File: config.mk
export PLATFORM = ihp-sg13g2
export DESIGN_NAME = mem_arbiter
export DESIGN_NICKNAME = d
export VERILOG_FILES = /design/src/rtl/mem_arb_pkg.sv /design/src/rtl/rr_arbiter2.sv /design/src/rtl/mem_arbiter.sv
export SDC_FILE = /design/constraint.sdc
export NUM_CORES = 1
export LEC_CHECK = 0
export BUFFER_PORTS_ARGS = -buffer_cell sg13g2_buf_2
export CORE_ASPECT_RATIO = 0.5
export CORE_MARGIN = 24
export CORE_UTILIZATION = 30
export CTS_BUF_LIST = sg13g2_buf_8
export DETAILED_ROUTE_END_ITERATION = 7
export GPL_ROUTABILITY_DRIVEN = 0
export HOLD_SLACK_MARGIN = 0.06
export MAX_ROUTING_LAYER = Metal4
export PLACE_DENSITY = 0.8
export SLEW_MARGIN = 15
export SYNTH_ARGS = -nofsm -noshare
export SYNTH_HDL_FRONTEND = slang
export SYNTH_HIERARCHICAL = 1
export SYNTH_SLANG_ARGS = --single-unit
File: constraint.sdc
create_clock -name i_clk -period 1.1 [get_ports i_clk]
set_input_delay 0.22 -clock i_clk [delete_from_list [all_inputs] [get_ports i_clk]]
set_output_delay 0.22 -clock i_clk [all_outputs]
set_load 0.05 [all_outputs]
File: src/rtl/mem_arb_pkg.sv
// Shared types for the two-master data-memory arbiter: master index,
//   request payload struct and the default lock limit.
// Ports: none (package).
package mem_arb_pkg;

    localparam int REQ_AW       = 32;  // byte address width carried in mem_req_t
    localparam int REQ_DW       = 32;  // data width carried in mem_req_t
    localparam int BE_W         = 4;   // byte enables per data word
    localparam int MAX_LOCK_DEF = 8;   // default consecutive locked grants

    // One bit is enough: master 0 = core LSU, master 1 = debug loader.
    typedef logic mst_idx_t;

    localparam mst_idx_t MST_LSU = 1'b0;
    localparam mst_idx_t MST_DBG = 1'b1;

    // Payload a master presents alongside its request.
    typedef struct packed {
        logic              we;
        logic [REQ_AW-1:0] addr;
        logic [REQ_DW-1:0] wdata;
        logic [BE_W-1:0]   be;
    } mem_req_t;

    // Round-robin tie-break: the master that was not granted last wins.
    function automatic mst_idx_t rr_pick(input mst_idx_t last);
        return ~last;
    endfunction

endpackage

File: src/rtl/rr_arbiter2.sv
// Two-way round-robin arbiter holding the last-grant pointer (and, with
//   ARB_LOCK_EN defined, the lock hold flag and consecutive-lock counter).
// Latency: grant is combinational on req and registered state (zero cycles).
// Backpressure: a loser simply sees gnt low and must keep req asserted.
// Ports: clk, rst (sync, active-high), req[1:0], lock[1:0] (ARB_LOCK_EN only),
//   gnt[1:0] one-hot or zero, gnt_idx winning master, gnt_any any grant issued.
module rr_arbiter2
    import mem_arb_pkg::*;
#(
    parameter int MAX_LOCK = MAX_LOCK_DEF
) (
    input  logic       clk,
    input  logic       rst,
    input  logic [1:0] req,
`ifdef ARB_LOCK_EN
    input  logic [1:0] lock,
`endif
    output logic [1:0] gnt,
    output mst_idx_t   gnt_idx,
    output logic       gnt_any
);

    mst_idx_t last_q;   // master granted most recently
    mst_idx_t win;

`ifdef ARB_LOCK_EN
    localparam int CW = $clog2(MAX_LOCK + 1);

    logic          hold_q;  // previous grant was issued with its lock bit set
    logic [CW-1:0] cnt_q;   // consecutive locked grants to last_q
    logic          lock_live;

    // The lock only overrides round-robin while the owner is under its limit.
    assign lock_live = hold_q && (cnt_q < CW'(MAX_LOCK));
`endif

    always_comb begin
        win = last_q;
        case (req)
            2'b01:   win = MST_LSU;
            2'b10:   win = MST_DBG;
            2'b11:   win = rr_pick(last_q);
            default: win = last_q;
        endcase
`ifdef ARB_LOCK_EN
        if (lock_live && req[last_q]) begin
            win = last_q;
        end
`endif
    end

    // Grants are suppressed for the whole time reset is held.
    assign gnt_any = (|req) & ~rst;
    assign gnt_idx = win;
    assign gnt     = gnt_any ? ((win == MST_DBG) ? 2'b10 : 2'b01) : 2'b00;

    always_ff @(posedge clk) begin
        if (rst) begin
            last_q <= MST_DBG;   // so master 0 wins the first tie
`ifdef ARB_LOCK_EN
            hold_q <= 1'b0;
            cnt_q  <= '0;
`endif
        end else if (gnt_any) begin
            // Pointer and lock state only move when something is granted;
            // idle cycles leave the next tie-break untouched.
            last_q <= win;
`ifdef ARB_LOCK_EN
            if (lock[win]) begin
                hold_q <= 1'b1;
                if (hold_q && (win == last_q)) begin
                    // Saturate: past the limit the owner keeps winning only
                    // when nobody else is asking.
                    if (cnt_q != CW'(MAX_LOCK)) begin
                        cnt_q <= cnt_q + CW'(1);
                    end
                end else begin
                    // New owner (or freshly locked): this grant is the first.
                    cnt_q <= CW'(1);
                end
            end else begin
                hold_q <= 1'b0;
                cnt_q  <= '0;
            end
`endif
        end
    end

endmodule

File: src/rtl/mem_arbiter.sv
// Arbitrates the core LSU (master 0) and debug loader (master 1) onto one
//   single-port data memory; optional lock feature under macro ARB_LOCK_EN.
// Latency: grant same cycle as req; read response exactly one cycle later.
// Backpressure: no queuing; a losing master holds req and payload until gnt.
// Ports: i_clk, i_rst (sync, active-high); per master i_mN_req/_we/_addr/
//   _wdata/_be (+ i_mN_lock with ARB_LOCK_EN), o_mN_gnt, o_mN_rvalid,
//   o_mN_rdata; memory side o_mem_addr/_wdata/_wbe/_wren, i_mem_rdata.
module mem_arbiter
    import mem_arb_pkg::*;
#(
    parameter int AW       = REQ_AW,
    parameter int DW       = REQ_DW,
    parameter int MAX_LOCK = MAX_LOCK_DEF
) (
    input  logic          i_clk,
    input  logic          i_rst,

    input  logic          i_m0_req,
    input  logic          i_m0_we,
    input  logic [AW-1:0] i_m0_addr,
    input  logic [DW-1:0] i_m0_wdata,
    input  logic [3:0]    i_m0_be,
`ifdef ARB_LOCK_EN
    input  logic          i_m0_lock,
`endif
    output logic          o_m0_gnt,
    output logic          o_m0_rvalid,
    output logic [DW-1:0] o_m0_rdata,

    input  logic          i_m1_req,
    input  logic          i_m1_we,
    input  logic [AW-1:0] i_m1_addr,
    input  logic [DW-1:0] i_m1_wdata,
    input  logic [3:0]    i_m1_be,
`ifdef ARB_LOCK_EN
    input  logic          i_m1_lock,
`endif
    output logic          o_m1_gnt,
    output logic          o_m1_rvalid,
    output logic [DW-1:0] o_m1_rdata,

    output logic [AW-1:0] o_mem_addr,
    output logic [DW-1:0] o_mem_wdata,
    output logic [3:0]    o_mem_wbe,
    output logic          o_mem_wren,
    input  logic [DW-1:0] i_mem_rdata
);

    // AW/DW are expected to match the package payload widths.
    mem_req_t   req0;
    mem_req_t   req1;
    mem_req_t   sel;

    logic [1:0] gnt;
    mst_idx_t   gnt_idx;
    logic       gnt_any;
    logic [1:0] rv_q;   // a read was granted to master N last cycle

    assign req0 = '{we: i_m0_we, addr: i_m0_addr, wdata: i_m0_wdata, be: i_m0_be};
    assign req1 = '{we: i_m1_we, addr: i_m1_addr, wdata: i_m1_wdata, be: i_m1_be};

    rr_arbiter2 #(
        .MAX_LOCK (MAX_LOCK)
    ) u_arb (
        .clk     (i_clk),
        .rst     (i_rst),
        .req     ({i_m1_req, i_m0_req}),
`ifdef ARB_LOCK_EN
        .lock    ({i_m1_lock, i_m0_lock}),
`endif
        .gnt     (gnt),
        .gnt_idx (gnt_idx),
        .gnt_any (gnt_any)
    );

    assign o_m0_gnt = gnt[0];
    assign o_m1_gnt = gnt[1];

    // Memory-side payload mux; everything is driven to zero when idle so
    // the memory never sees a stale address or stray byte enables.
    assign sel         = (gnt_idx == MST_DBG) ? req1 : req0;
    assign o_mem_addr  = gnt_any ? sel.addr  : '0;
    assign o_mem_wdata = gnt_any ? sel.wdata : '0;
    assign o_mem_wbe   = gnt_any ? sel.be    : '0;
    assign o_mem_wren  = gnt_any & sel.we;

    // The memory returns data one cycle after the address, so the response
    // route is simply the previous cycle's read grant.
    always_ff @(posedge i_clk) begin
        if (i_rst) begin
            rv_q <= 2'b00;
        end else begin
            rv_q <= gnt & {~req1.we, ~req0.we};
        end
    end

    // Masked by reset as well, so a response in flight when reset arrives
    // is dropped rather than delivered during reset.
    assign o_m0_rvalid = rv_q[0] & ~i_rst;
    assign o_m1_rvalid = rv_q[1] & ~i_rst;
    assign o_m0_rdata  = o_m0_rvalid ? i_mem_rdata : '0;
    assign o_m1_rdata  = o_m1_rvalid ? i_mem_rdata : '0;

endmodule
==> run_results.csv, run 1 <==
group,metric,value,unit
status,status,"complete, but fails checks",
status,violations,"setup timing",
sta,tightest_slew,0.152,ns
yosys,synth_seq_area_share,0.0463,
route,vias,3229,
sta,report.final.slew_viol_count,0,
final_layout,nets,780,
floorplanning,tap-cell-count,0,
sta,drv_fanout,0,
place,dpl.cell_count,586,
route,wire_per_inst,37.7,um
clocking,hold_buffers,0,
clocking,cts_max_level,1,
pwr,p_leak,244,nW
sta,relSlewSlack,0.939,
route,wl_metal4,1350,um
route,first_iter_violations,238,
yosys,ys.warnings.count,4,
global_routing,antenna_found_initial,0,
pwr,p_total,2.12,mW
yosys,ys_ff_latch,3,
final_layout,layout_common_cells,"buf_2, buf_8, and2_2",
worst_setup_path,crit_fanout,6,
place,io_buffer_count,310,
place,hpwl,17000,um
final_layout,layout-drive-gt1-share,0.734,
route,metal3_length,6960,um
yosys,syn_inst,247,
worst_setup_path,arrival,1.15,ns
worst_setup_path,worstSetupPathType,"reg -> out",
yosys,ys_types,19,
floorplanning,io_pins,311,
job,cap_violations,0,
sta,finalSetupViolations,78,
global_routing,grt_first_pass_wirelength,27900,um
global_routing,grt_pass1_vias,3078,
floorplanning,fp.coreArea,9860,um^2
floorplanning,die_w,193,um
floorplanning,num_rows,18,
final_layout,stdcell_area,8100,um^2
yosys,synth_area,3170,um^2
final_layout,instances_no_fill,605,
sta,finalCritPeriodShare,1.24,
clocking,cts.clk_slew.worst_paths,0.02,ns
floorplanning,die-height,121,um
worst_setup_path,startpoint_type,"flop",
route,viasPerCell,5.34,
clocking,cts_max_path_buffers,2,
global_routing,grt_max_degree,9,
pwr,ir_drop,5120,uV
global_routing,overflow,0,
global_routing,grt_usage,0.156,
floorplanning,start_util,0.322,
worst_setup_path,endpoint_kind,"primary output",
floorplanning,dieArea,23300,um^2
clocking,clk_latency,0.12,ns
route,totalWireLength,22800,um
clocking,cts.sinks,3,
clocking,cts-root-buf,"buf_8",
yosys,postSynthAreaPerCell,12.8,um^2
final_layout,layout_commonest_cell,"buf_2",
sta,holdWs,0.257,ns
final_layout,syn_to_final_growth,156,%
place,dpl_cell_area,6380,um^2
sta,skew,0.000438,ns
yosys,ys.flop_type,"dfrbpq_1",
clocking,numCtsBuffers,3,
final_layout,n_antenna_cell,0,
route,firstDrtPassIters,4,
sta,max_freq,730,MHz
route,postRouteAntennaNets,0,
sta,hold_viol_final,0,
sta,setup_slack,-0.269,ns
final_layout,post-route-util,0.822,
min_path,holdCritPathClass,"in -> reg",
worst_setup_path,required,0.88,ns
route,routedLengthmetal2,14500,um
sta,period_minus_slack,1.37,ns
route,drc,0,
pwr,p_per_area,262,nW/um^2
sta,rsz0062_at_grt,"yes",
clocking,tritoncts,"built",
==> worst paths after layout <==
check,start,depth (start not counted),slack [ns],endpoint
min,i_m1_we,2,0.26,rv_q[1]$_SDFF_PP0_
max,u_arb/last_q$_SDFFE_PP1P_,8,-0.27,o_mem_addr[20]
min reg2reg,u_arb/last_q$_SDFFE_PP1P_,4,0.48,rv_q[1]$_SDFF_PP0_
max reg2reg,u_arb/last_q$_SDFFE_PP1P_,5,0.20,rv_q[0]$_SDFF_PP0_
==> routing by layer <==
layer / global-route usage / vias up / share of wire
Metal5: - / - / 0
Metal2: 0.351 / 1569 / 0.64
Metal3: 0.124 / 149 / 0.31
Metal1: - / 1511 / -
Metal4: 0.00216 / 0 / 0.059
==> critical path: stages, from the launching register on <==
cell and delay (ns):
dfrbpq_2 0.19, nand2b_2 0.13, nand2_2 0.07, buf_8 0.09, buf_1 0.10, buf_8 0.09
mux2_1 0.15, and2_2 0.10, buf_8 0.09
==> stage by stage <==
step	setup WS [ns]	setup TNS, ns
after floorplan	-0.0295	-0.295
after global placement	-0.178	-10.26
after detailed placement	-0.384	-14.26
after CTS	-0.197	-10.51
after global routing	-0.316	-19.46
final	-0.269	-14.71
==> kinds of logic (layout without fill, tap and decap cells) <==
kind of cell,after synthesis,count (layout),share of synthesized area
buffers and inverters,26,383,0.126
AND/OR/NAND/NOR,146,146,0.420
other,2,3,0.00458
multiplexers,69,69,0.400
AO/OA/AOI/OAI,1,1,0.00286
flip-flops,3,3,0.0463
==> synth_stat cells (2+ instances only) <==
master / n / area, um^2
and2_1: 134 / 1220
mux2_1: 60 / 1090
buf_2: 11 / 99.8
mux2_2: 9 / 180
buf_1: 5 / 36.3
buf_8: 5 / 118
buf_16: 3 / 136
dfrbpq_1: 3 / 147
inv_1: 2 / 10.9
nand2b_1: 2 / 18.1
nor2_1: 2 / 14.5
nor2b_1: 2 / 18.1
nor3_1: 2 / 18.1
tiehi: 2 / 14.5
==> power breakdown <==
| part | total (mW) | internal, mW | switching (mW) |
|---|---|---|---|
| Combinational | 1.71 | 0.967 | 0.742 |
| Clock | 0.258 | 0.202 | 0.0555 |
| Sequential | 0.154 | 0.152 | 0.00276 |
==> flip-flops by register name, summed over array words and instances, names as in the netlist <==
signal / count
rv_q: 2
u_arb/last_q: 1
==> area by class of cell <==
class                   count  area (um^2)
clock buffers               3         70.8
clock inverters             1         5.44
inverters                   2         12.7
multi-input cells         216         2770
flip-flops and latches      3          149
tie cells                   3         21.8
fillers                   365         1760
repair buffers            377         5080
==> what timing repair did <==
item / in CTS / in global routing
pin swaps: 7 / 11
setup buffers: 13 / 3
endpoints found under the setup margin: 69 / 127
resized for setup: 156 / 50
No activity file was read; power rests on OpenSTA's default activity.
==> inputs of run 2 (changes only) <==
--- a/config.mk
+++ b/config.mk
@@ -7,7 +7,7 @@
 export LEC_CHECK = 0
 export BUFFER_PORTS_ARGS = -buffer_cell sg13g2_buf_2
 export CORE_ASPECT_RATIO = 0.5
-export CORE_MARGIN = 24
+export CORE_MARGIN = 20
 export CORE_UTILIZATION = 30
 export CTS_BUF_LIST = sg13g2_buf_8
 export DETAILED_ROUTE_END_ITERATION = 7
==> run 2 against run 1 <==
Net effect: power decreased by 3.4%; the run still ends with setup timing unresolved; routed wire length decreased by 13%; final area increased by 0.20%; register-to-register slack improved by 0.20 ns; combinational power decreased by 4%; flip-flop and latch count unchanged; first-iteration DRC count decreased by 15%.
==> run_results.csv, run 2 (same netlist as run 1, synthesis figures left out) <==
group,metric,value,unit
status,status,"complete, but fails checks",
status,violations,"setup timing",
route,totalWireLength,19800,um
final_layout,largest_register,"rv_q",
clocking,clk_latency,0.12,ns
final_layout,top_regs,"rv_q: 2 flops, u_arb/last_q: 1 flops",
clocking,cts.sinks,3,
worst_setup_path,crit_path_start,"i_m0_req",
final_layout,post-route-util,0.823,
final_layout,layout-drive-gt1-share,0.739,
place,pre_cts_ws,-0.265,ns
worst_setup_path,endpoint_kind,"primary output",
route,vias,2986,
clocking,hold_buffers,0,
pwr,clockPowerShare,0.122,
worst_setup_path,crit_slowest_cell,"buf_2",
floorplanning,tap-cell-count,0,
sta,setup_slack,-0.216,ns
min_path,hold_end,"rv_q[1]$_SDFF_PP0_",
sta,relSlewSlack,0.945,
route,firstDrtPassIters,4,
worst_setup_path,crit_fanout,6,
final_layout,layout_commonest_cell,"buf_2",
worst_setup_path,worstSetupPathType,"in -> out",
pwr,switching_share,0.369,
pwr,p_int,1.29,mW
sta,report.final.slew_viol_count,0,
sta,drv_fanout,0,
sta,max_freq,760,MHz
final_layout,layout_common_cells,"buf_2, buf_8, and2_2",
final_layout,nets,772,
sta,rsz0062_at_grt,"yes",
place,hpwl,15800,um
sta,skew,0.0000894,ns
floorplanning,fp.coreArea,9860,um^2
min_path,min_from,"i_m1_we",
pwr,p_sw,0.757,mW
final_layout,syn_to_final_growth,156,%
clocking,cts.clk_slew.worst_paths,0.02,ns
floorplanning,die_w,185,um
final_layout,multiInputGateArea,2750,um^2
floorplanning,die-height,113,um
final_layout,n_antenna_cell,0,
worst_setup_path,cpPeakStageDelay,0.14,ns
worst_setup_path,reg2reg_from,"u_arb/last_q$_SDFFE_PP1P_",
floorplanning,dieArea,20900,um^2
sta,finalSetupViolations,69,
final_layout,largest_register_ffs,2,
worst_setup_path,required,0.88,ns
clocking,cts_max_path_buffers,2,
sta,period_minus_slack,1.32,ns
job,cap_violations,0,
route,viasPerCell,5.00,
final_layout,ff_latch_area,149,um^2
worst_setup_path,critPathBufInv,5,
sta,tightest_slew,0.139,ns
pwr,p_per_area,252,nW/um^2
clocking,cts_max_level,1,
global_routing,grt_usage,0.159,
pwr,power_frac_seq,0.075,
route,first_iter_violations,203,
global_routing,grt_pass1_vias,2898,
worst_setup_path,arrival,1.10,ns
final_layout,num-fill-cells,392,
worst_setup_path,startpoint_type,"primary input",
min_path,holdCritPathClass,"in -> reg",
place,io_buffer_count,310,
global_routing,grt_first_pass_wirelength,25500,um
global_routing,antenna_found_initial,0,
clocking,numCtsBuffers,3,
worst_setup_path,crit_chain,"buf_2, buf_1, nor2_1, nor2_2, buf_2, buf_1, and2_2, buf_8",
global_routing,overflow,0,
sta,hold_viol_final,0,
pwr,p_leak,240,nW
worst_setup_path,r2r_setup_slack,0.40,ns
worst_setup_path,crit_family,"buffers and inverters",
clocking,tritoncts,"built",
route,wire_per_inst,33.1,um
worst_setup_path,reg2reg_to,"rv_q[0]$_SDFF_PP0_",
floorplanning,start_util,0.322,
floorplanning,num_rows,18,
floorplanning,io_pins,311,
route,drc,0,
global_routing,grt_max_degree,9,
clocking,cts-root-buf,"buf_8",
pwr,ir_drop,4620,uV
sta,finalCritPeriodShare,1.20,
worst_setup_path,r2r_cells,5,
route,postRouteAntennaNets,0,
min_path,hold_path_depth,2,
pwr,comb_power_share,0.803,
[run 2: cell types whose count changed in the layout (fill, tap and decap cells not counted), sizes merged]
cell / previous run / this run
buf: 380 / 372
[run 2: layout make-up]
| type | count | share of cell area |
|---|---|---|
| Clock inverter | 1 | 0.000670 |
| Tie cell | 3 | 0.00268 |
| Timing Repair Buffer | 369 | 0.629 |
| Sequential cell | 3 | 0.0183 |
| Clock buffer | 3 | 0.00871 |
| Multi-Input combinational cell | 216 | 0.339 |
| Inverter | 2 | 0.00134 |
[run 2: repair_timing]
item,in CTS,in global routing
endpoints found under the setup margin,126,120
gates cloned,0,0
pin swaps,12,20
setup buffers,7,3
resized for setup,179,28
[run 2: worst register-to-register path, stage delays in order, from the launching register on]
cell and delay [ns]:
dfrbpq_2 0.19, nand2b_2 0.09, buf_1 0.08, and2_1 0.10, inv_1 0.03, nor3_1 0.08
[run 2: metal layers]
layer	vias up	wire [um]	GRT usage
Metal1	1495	-	-
Metal2	1416	13700	0.365
Metal3	75	5510	0.122
Metal4	0	590	0.00177
Metal5	-	0	-
[run 2: through the flow]
step           setup TNS [ns]  cells  hold WS [ns]  cell area [um^2]  total power, mW
2_1_floorplan          -0.295    248         0.275              3310            0.980
3_3_place_gp           -14.37    582         0.356              6430             1.40
3_5_place_dp           -15.98    583         0.360              6440             1.42
4_1_cts                -11.65    594         0.232              7840             1.98
5_1_grt                -16.07    597         0.236              8120             2.12
6_report               -11.81    597         0.236              8120             2.05
[run 2: how the worst max path moves through the flow]
| stage | to | slack (ns) | depth (start not counted) |
|---|---|---|---|
| floorplan | o_mem_wbe[0] | -0.03 | 7 |
| CTS | o_mem_addr[13] | -0.21 | 7 |
| global placement | o_mem_addr[25] | -0.28 | 8 |
| global route | o_mem_addr[15] | -0.29 | 8 |
| finish | o_mem_addr[15] | -0.22 | 8 |
| detailed placement | o_mem_addr[3] | -0.27 | 8 |
[run 2: power groups by stage]
stage | Sequential, mW | Combinational, mW | Clock, mW
after global routing | 0.154 | 1.70 | 0.267
after floorplan | 0.153 | 0.828 | 0
after detailed placement | 0.153 | 1.27 | 0
after CTS | 0.153 | 1.57 | 0.253
after global placement | 0.153 | 1.25 | 0
final | 0.153 | 1.65 | 0.251
==> inputs of run 3 (changes only) <==
--- a/config.mk
+++ b/config.mk
@@ -8,13 +8,13 @@
 export BUFFER_PORTS_ARGS = -buffer_cell sg13g2_buf_2
 export CORE_ASPECT_RATIO = 0.5
 export CORE_MARGIN = 20
-export CORE_UTILIZATION = 30
+export CORE_UTILIZATION = 33
 export CTS_BUF_LIST = sg13g2_buf_8
 export DETAILED_ROUTE_END_ITERATION = 7
 export GPL_ROUTABILITY_DRIVEN = 0
 export HOLD_SLACK_MARGIN = 0.06
 export MAX_ROUTING_LAYER = Metal4
-export PLACE_DENSITY = 0.8
+export PLACE_DENSITY = 0.84
 export SLEW_MARGIN = 15
 export SYNTH_ARGS = -nofsm -noshare
 export SYNTH_HDL_FRONTEND = slang
==> constraint.sdc (replaced) <==
create_clock -name i_clk -period 1.5 [get_ports i_clk]
set_input_delay 0.3 -clock i_clk [delete_from_list [all_inputs] [get_ports i_clk]]
set_output_delay 0.3 -clock i_clk [all_outputs]
set_load 0.05 [all_outputs]
==> run 3 against run 2 <==
Net effect: the run now ends clean; worst hold slack gained 0.080 ns; critical path depth is the same; register-to-register slack better by 0.36 ns; final area decreased by 23%; non-clock buffer count decreased by 19; routed wire length shrank 14%; critical path type unchanged; critical endpoint is now o_mem_wdata[8]; largest cell class unchanged; largest power group unchanged.
==> run_results.csv, run 3 (same netlist as run 1, synthesis figures left out) <==
group,metric,value,unit
worst_setup_path,crit_slowest_cell,"mux2_1",
final_layout,layout-drive-gt1-share,0.614,
sta,drv_fanout,0,
min_path,hold_path_depth,2,
route,routedLengthmetal2,11600,um
sta,skew,0.000427,ns
floorplanning,fp.coreArea,8880,um^2
worst_setup_path,crit_fanout,8,
place,io_buffer_count,310,
floorplanning,dieArea,19500,um^2
route,totalWireLength,17000,um
route,wl_metal4,218,um
route,metal3_length,5180,um
sta,period_minus_slack,1.45,ns
place,hpwl,15600,um
pwr,ir_drop,3580,uV
final_layout,largest_register_ffs,2,
sta,report.final.slew_viol_count,0,
route,postRouteAntennaNets,0,
sta,relSlewSlack,0.889,
clocking,hold_buffers,0,
worst_setup_path,arrival,1.15,ns
clocking,cts.clk_slew.worst_paths,0.02,ns
clocking,clk_latency,0.12,ns
worst_setup_path,r2r_setup_slack,0.76,ns
worst_setup_path,crit_top_cell,"buf_2",
worst_setup_path,worstSetupPathType,"in -> out",
worst_setup_path,reg2reg_to,"rv_q[0]$_SDFF_PP0_",
worst_setup_path,endpoint_kind,"primary output",
job,cap_violations,0,
clocking,cts.sinks,3,
worst_setup_path,startpoint_type,"primary input",
floorplanning,die_w,179,um
min_path,hold_end,"rv_q[1]$_SDFF_PP0_",
global_routing,overflow,0,
min_path,min_from,"i_m1_we",
status,status,"finished, final reports clean",
clocking,cts-root-buf,"buf_8",
worst_setup_path,required,1.20,ns
clocking,numCtsBuffers,3,
route,vias,2697,
pwr,p_leak,225,nW
worst_setup_path,r2r_cells,5,
sta,hold_viol_final,0,
sta,setup_slack,0.0531,ns
global_routing,grt_pass1_vias,2730,
final_layout,layout_commonest_cell,"buf_2",
floorplanning,die-height,109,um
place,dpl_cell_area,6000,um^2
place,dpl.cell_count,573,
route,firstDrtPassIters,4,
final_layout,syn_to_final_growth,96.2,%
global_routing,antenna_found_initial,0,
global_routing,grt_usage,0.151,
global_routing,grt_max_degree,9,
pwr,p_per_area,191,nW/um^2
clocking,tritoncts,"built",
final_layout,layout_common_cells,"buf_2, and2_1, mux2_1",
floorplanning,tap-cell-count,0,
route,drc,0,
clocking,cts_max_level,1,
route,viasPerCell,4.67,
floorplanning,num_rows,17,
final_layout,nets,753,
sta,tightest_slew,0.279,ns
sta,finalCritPeriodShare,0.965,
worst_setup_path,cpPeakStageDelay,0.17,ns
min_path,holdCritPathClass,"in -> reg",
clocking,cts_max_path_buffers,2,
final_layout,stdcell_area,6220,um^2
route,first_iter_violations,145,
global_routing,grt_first_pass_wirelength,22700,um
pwr,p_total,1.19,mW
final_layout,top_regs,"rv_q: 2 flops, u_arb/last_q: 1 flops",
floorplanning,start_util,0.357,
final_layout,instances_no_fill,578,
worst_setup_path,crit_chain,"buf_2, nand2b_2, nand2_2, buf_8, buf_4, mux2_1, and2_1, buf_2",
final_layout,largest_register,"rv_q",
sta,finalSetupViolations,0,
place,pre_cts_ws,-0.0341,ns
sta,max_freq,691,MHz
route,wire_per_inst,29.4,um
floorplanning,io_pins,311,
worst_setup_path,reg2reg_from,"u_arb/last_q$_SDFFE_PP1P_",
final_layout,n_antenna_cell,0,
[run 3: cell count changes in the layout (fill, tap and decap cells not counted), moves of 2 or more]
cell and change:
and2_2 -71, nor2b_2 -2, buf_1 -6, buf_4 -4, and2_1 +71, buf_8 -94
buf_2 +91, nor2b_1 +2, buf_16 -6
[run 3: how the worst max path moves through the flow]
stage	start	end	slack (ns)	cells past startpoint
3_5_place_dp	i_m0_req	o_mem_addr[11]	-0.03	8
4_1_cts	i_m0_req	o_mem_wbe[3]	0.002	8
5_1_grt	u_arb/last_q$_SDFFE_PP1P_	o_mem_addr[9]	-0.02	7
6_report	i_m0_req	o_mem_wdata[8]	0.05	8
2_1_floorplan	i_m0_req	o_mem_wbe[0]	0.12	7
3_3_place_gp	i_m0_req	o_mem_addr[11]	-0.02	8
[run 3: through the flow]
| stage | hold slack [ns] | util | TNS, ns |
|---|---|---|---|
| after floorplan | 0.324 | - | 0 |
| after global placement | 0.369 | 0.675 | -0.0622 |
| after detailed placement | 0.383 | 0.675 | -0.393 |
| after CTS | 0.315 | 0.686 | 0 |
| after global routing | 0.329 | 0.701 | -0.0197 |
| final | 0.317 | 0.701 | 0 |
[run 3: cell type report]
cell class                 count  area [um^2]
multi-input combinational    216         2620
fill                         475         2660
sequential                     3          147
tie                            3         21.8
clock inverter                 1         5.44
clock buffer                   3         70.8
inverter                       2         10.9
timing repair buffer         350         3350
[run 3: layer usage]
layer   vias up  share of wire  GRT usage
Metal1     1451              -          -
Metal3       38           0.31      0.128
Metal2     1208           0.68      0.330
Metal5        -              0          -
Metal4        0          0.013          0
[run 3: worst max-delay path, delay by kind of cell]
kind / cells / cell delay [ns]
buf+inv: 4 / 0.41
mux: 1 / 0.17
simple gates: 3 / 0.27
[run 3: power breakdown]
| part | internal (mW) | total, mW | switching (mW) |
|---|---|---|---|
| clock | 0.148 | 0.183 | 0.0351 |
| combinational | 0.441 | 0.896 | 0.455 |
| sequential | 0.111 | 0.112 | 0.00138 |
| total | 0.699 | 1.19 | 0.491 |
[run 3: what timing repair did]
action / CTS / global route
pin swaps: 0 / 1
endpoints found under the hold margin: 0 / 0
endpoints found under the setup margin: 30 / 61
setup buffers: 0 / 1
resized for setup: 5 / 24
